`src/rtl/regfile_if.sv`:
```
// Operand/write bundle between decode and the architectural register file.
// Master drives indices and write data; slave returns the two operands.
interface regfile_if;
  logic        RegWrite;
  logic [4:0]  WriteRegister;
  logic [63:0] WriteData;
  logic [4:0]  ReadRegister1;
  logic [4:0]  ReadRegister2;
  logic [63:0] ReadData1;
  logic [63:0] ReadData2;

  modport master (
    output RegWrite, WriteRegister, WriteData, ReadRegister1, ReadRegister2,
    input  ReadData1, ReadData2
  );

  modport slave (
    input  RegWrite, WriteRegister, WriteData, ReadRegister1, ReadRegister2,
    output ReadData1, ReadData2
  );
endinterface

```
`src/rtl/regfile.sv`:
```
// 32 x 64-bit register file: one clocked write port, two combinational read ports.
// Index 31 is XZR: writes are dropped and reads return zero.
module regfile (
  input  logic     clk,
  input  logic     reset,
  regfile_if.slave rf
);

  logic [63:0] regs_q   [31];
  logic [63:0] regs_d   [31];
  logic [30:0] wr_en;
  logic [63:0] lo_bank  [16];
  logic [63:0] hi_bank  [16];
  logic [63:0] rd1_lo, rd1_hi, rd2_lo, rd2_hi;

  // One-hot write decode; index 31 has no enable line at all.
  always_comb begin
    wr_en = '0;
    for (int i = 0; i < 31; i++) begin
      wr_en[i] = rf.RegWrite && (rf.WriteRegister == 5'(i));
    end
  end

  always_comb begin
    for (int i = 0; i < 31; i++) begin
      regs_d[i] = wr_en[i] ? rf.WriteData : regs_q[i];
    end
  end

  always_ff @(posedge clk or posedge reset) begin
    if (reset) begin
      for (int i = 0; i < 31; i++) regs_q[i] <= '0;
    end else begin
      for (int i = 0; i < 31; i++) regs_q[i] <= regs_d[i];
    end
  end

  // Mux cell inputs; slot 15 of the high cell is the hardwired zero.
  always_comb begin
    for (int i = 0; i < 16; i++) lo_bank[i] = regs_q[i];
    for (int i = 0; i < 15; i++) hi_bank[i] = regs_q[16 + i];
    hi_bank[15] = '0;
  end

  always_comb begin
    rd1_lo = lo_bank[rf.ReadRegister1[3:0]];
    rd1_hi = hi_bank[rf.ReadRegister1[3:0]];
    rd2_lo = lo_bank[rf.ReadRegister2[3:0]];
    rd2_hi = hi_bank[rf.ReadRegister2[3:0]];
  end

  assign rf.ReadData1 = rf.ReadRegister1[4] ? rd1_hi : rd1_lo;
  assign rf.ReadData2 = rf.ReadRegister2[4] ? rd2_hi : rd2_lo;

endmodule

```
`src/flat_wrapper.sv`:
```
// flat-port wrapper written by rule: the top's interface ports become plain ports
module regfile_flat 
  (clk, reset, rf_RegWrite, rf_WriteRegister, rf_WriteData, rf_ReadRegister1, rf_ReadRegister2, rf_ReadData1, rf_ReadData2);
  regfile_if rf_i ();
  input  logic clk;
  input  logic reset;
  input wire logic [$bits(rf_i.RegWrite)-1:0] rf_RegWrite;
  input wire logic [$bits(rf_i.WriteRegister)-1:0] rf_WriteRegister;
  input wire logic [$bits(rf_i.WriteData)-1:0] rf_WriteData;
  input wire logic [$bits(rf_i.ReadRegister1)-1:0] rf_ReadRegister1;
  input wire logic [$bits(rf_i.ReadRegister2)-1:0] rf_ReadRegister2;
  output wire logic [$bits(rf_i.ReadData1)-1:0] rf_ReadData1;
  output wire logic [$bits(rf_i.ReadData2)-1:0] rf_ReadData2;
  assign rf_i.RegWrite = rf_RegWrite;
  assign rf_i.WriteRegister = rf_WriteRegister;
  assign rf_i.WriteData = rf_WriteData;
  assign rf_i.ReadRegister1 = rf_ReadRegister1;
  assign rf_i.ReadRegister2 = rf_ReadRegister2;
  assign rf_ReadData1 = rf_i.ReadData1;
  assign rf_ReadData2 = rf_i.ReadData2;
  regfile u_core (.clk(clk), .reset(reset), .rf(rf_i));
endmodule
```
`config.mk`:
```
export PLATFORM = asap7
export DESIGN_NAME = regfile_flat
export DESIGN_NICKNAME = d
export VERILOG_FILES = /design/src/rtl/regfile_if.sv /design/src/rtl/regfile.sv /design/src/flat_wrapper.sv
export SDC_FILE = /design/constraint.sdc
export NUM_CORES = 2
export LEC_CHECK = 0
export BUFFER_PORTS_ARGS = -buffer_cell BUFx2_ASAP7_75t_R
export CORE_AREA = 1 1 57 57.2
export CORNER = BC
export CTS_BUF_LIST = BUFx8_ASAP7_75t_R
export DETAILED_ROUTE_END_ITERATION = 10
export DIE_AREA = 0 0 58 58.2
export HOLD_SLACK_MARGIN = 15.0
export PLACE_DENSITY = 0.8
export RECOVER_POWER = 25
export SLEW_MARGIN = 20
export SYNTH_ARGS = -nofsm -noshare
export SYNTH_HDL_FRONTEND = slang
export SYNTH_SLANG_ARGS = --single-unit
```
`constraint.sdc`:
```
# times in ps, capacitances in fF
create_clock -name clk -period 4450 [get_ports clk]
set_input_delay 667.5 -clock clk [delete_from_list [all_inputs] [get_ports clk]]
set_output_delay 667.5 -clock clk [all_outputs]
set_load 1 [all_outputs]
```
==> flow_summary.ini <==
[cts]
postCtsHoldBufs = 0
clock_sinks = 1984
cts_htree_levels = 4
cts_root_buffer = BUFx8_ASAP7_75t_R
clock_buffer_count_from_cts = 227
worst_setup_hold_path_clk_slew_ps = 12
post_cts.resized_instances = 0
postCtsSetupRepairBufs = 0
cts_tree = done
cts-root-to-sink-buffers = 4
insertion_delay_ps = 102

[logic_synthesis]
ys_ff_latch = 1984
ys_dominant_reg_cell = DFFASRHQNx1_ASAP7_75t_R
synthArstFlopShare = 1.00
synthesis.yosys.warnings = 1
syn_inst = 13800
seq_area_frac_synth = 0.409
netlist-cell-type-count = 36
syn_area_per_cell_sq_um = 0.134
post_synthesis_cell_area_sq_mm = 0.00184

[grt]
first_global_vias = 125000
wire_length_of_the_first_global_routing_pass_mm = 84.2
globalRoute.totalOverflow = 0
grt_start_max_net_pins = 132
groute.usage.overall = 0.208

[critical_path]
endpoint_kind = output port
r2r_cells = 3
worst-path-max-fanout = 107
timing.setup.critical_path_class = primary input to output port
timing.critical_path.required_ps = 3783
worst_ep_arrival_time_ps = 1257
startpoint_type = primary input

[min_path]
worst_hold_path.num_cells = 1
min-delay-path-class = flip-flop to flip-flop

[floorplanning]
design.die.area_sq_mm = 0.00338
ios = 210
die-width_microns = 58
std_cell_rows = 207
die_height_microns = 58.2
floorplan.core_area_sq_mm = 0.00313
start_util = 0.589

[timing]
clock.fmax_mhz = 520
final_period_demand_of_the_worst_path_ps = 1924
grt_setup_unrepaired = false
tightest_slew_ps = 858
tns_ps = 0
finalSetupViolations = 0
final_hold_viol_count = 0
skew_ps = 0
final.period_utilization = 0.432
final-max-slew-violation-count = 928
slew-limit-headroom = -1.68

[detailed_routing]
drt_pass1_iterations = 6
total_vias_in_the_final_route = 149000
drc = 0
detail-route-antenna-nets = 0
drtIter0Drc = 5205
dr.max_layer_used = M7
finalWirelength_mm = 60.7
wl_per_cell_microns = 3.85
wl_m3_mm = 28.3
via_per_inst = 9.50
routedLengthm2_mm = 15.2
detailroute.wirelength.m4_mm = 14.8

[power]
p_per_area_mw_per_mm2 = 1140
vdd_drop_max_uv = 396
leakage_power_figure_uw = 1.03

[place]
detailed_place_hpwl_mm = 32.6
finalWeightedCongestion = 0.596
numPlacedInstances = 15300
port_buffers = 209

[finish]
insertedDiodeCount = 0
synthToLayoutAreaGrowth_pct = 5.18
num-fill-cells = 16600
layout.nets = 15000
proportion_of_layout_cells_with_a_drive_suffix_above_1 = 0.338
finalNonFillerCells = 15700

[status]
violations = max-capacitance violations, max-slew violations
run_status = finished with violations

[run]
maxCapViolCount = 12
power by group:
group	internal (uW)	switching, uW
clock	305	254
sequential	811	130
combinational	394	310
cells in the mapped netlist, types with 50 or more instances:
library cell	number	area (sq um)
OA211x2_ASAP7_75t_R	1245	145
OA21x2_ASAP7_75t_R	2124	217
INVx1_ASAP7_75t_R	793	34.7
OA33x2_ASAP7_75t_R	50	7.29
OR2x2_ASAP7_75t_R	178	15.6
NAND2x1_ASAP7_75t_R	2649	232
AO221x1_ASAP7_75t_R	114	16.6
AND3x1_ASAP7_75t_R	90	7.87
DFFASRHQNx1_ASAP7_75t_R	1984	752
AND2x2_ASAP7_75t_R	659	57.6
BUFx2_ASAP7_75t_R	1305	95.1
OAI22x1_ASAP7_75t_R	93	13.6
AOI21x1_ASAP7_75t_R	92	10.7
OR4x1_ASAP7_75t_R	178	18.2
OR3x1_ASAP7_75t_R	136	11.9
NOR2x1_ASAP7_75t_R	102	8.92
AO21x1_ASAP7_75t_R	1453	127
AOI211x1_ASAP7_75t_R	113	19.8
OAI21x1_ASAP7_75t_R	124	14.5
BUFx3_ASAP7_75t_R	136	11.9
area by class of cell:
type / count / area (sq um) / area share
multi-input cells: 9528 / 944 / 0.488
flip-flops and latches: 1984 / 752 / 0.389
tie cells: 1984 / 86.8 / 0.0448
clock buffers: 297 / 52.0 / 0.0268
repair buffers: 438 / 43.0 / 0.0222
inverters: 798 / 35.4 / 0.0183
well taps: 623 / 18.2 / 0.00939
clock inverters: 92 / 4.53 / 0.00234
path summary, 6_finish.rpt:
kind                                     start                  end  slack [ps]
min                        u_core.lo_bank[701]  u_core.lo_bank[701]          42
max reg2reg                u_core.hi_bank[155]  u_core.hi_bank[155]        4348
min in group asynchronous                reset  u_core.lo_bank[826]         776
min reg2reg                u_core.lo_bank[701]  u_core.lo_bank[701]          42
max in group asynchronous                reset  u_core.hi_bank[602]        2979
max                        rf_ReadRegister1[0]     rf_ReadData1[54]        2526
cells in the final DEF, fill, tap and decap left out, drive strengths merged:
cell type,synthesis,routed
OA221,7,7
OR5,29,29
AO32,19,19
AO31,16,16
INV,798,890
AOI211,113,113
AND2,659,659
TIEHI,1,1984
NAND3,3,3
AO221,114,114
OAI21,124,124
OR3,136,136
OA211,1245,1245
BUF,1470,735
OR2,178,178
OA21,2124,2124
OAI22,93,93
OA33,50,50
DFFASRHQN,1984,1984
AND3,90,90
NAND2,2650,2650
AO21,1453,1453
OA22,27,27
AND4,19,19
OR4,178,178
AO33,3,3
NOR2,103,103
AOI21,92,92
AO211,3,3
registers in the layout (all words and copies together), names as in the netlist:
signal	flops
u_core.lo_bank	1024
u_core.hi_bank	960
per-stage QoR:
step | cell area [sq um] | setup WS [ps] | total power, uW | util | hold WS (ps)
global placement | 1870 | 2614 | 1630 | 0.600 | 41.5
floorplan | 1930 | 1847 | 1630 | - | 39.3
global route | 1940 | 2549 | 2250 | 0.619 | 42.5
finish | 1940 | 2526 | 2200 | 0.619 | 42.0
CTS | 1930 | 2599 | 2180 | 0.618 | 41.8
detailed placement | 1880 | 2607 | 1640 | 0.600 | 41.5
cell families after synthesis:
logic type      count (synthesis)  synth area share
compound gates               5483             0.317
simple gates                 4045             0.195
buf+inv                      2268            0.0793
flops                        1984             0.409
other cells                     1         0.0000238
worst max-delay path: stages:
cell and delay, ps:
BUFx8_ASAP7_75t_R 25, BUFx6f_ASAP7_75t_R 50, BUFx6f_ASAP7_75t_R 50, BUFx3_ASAP7_75t_R 69, BUFx3_ASAP7_75t_R 74, OA211x2_ASAP7_75t_R 63
OR3x1_ASAP7_75t_R 22, AO21x1_ASAP7_75t_R 16, AO21x1_ASAP7_75t_R 16, AND3x1_ASAP7_75t_R 18, BUFx2_ASAP7_75t_R 18
routing by layer:
layer	vias up	global-route usage
M7	-	0.00126
M6	5	0
M5	85	0.0451
M4	1852	0.110
M3	18700	0.412
M2	81100	0.461
M1	47700	-
(Power assumes the default switching activity.)
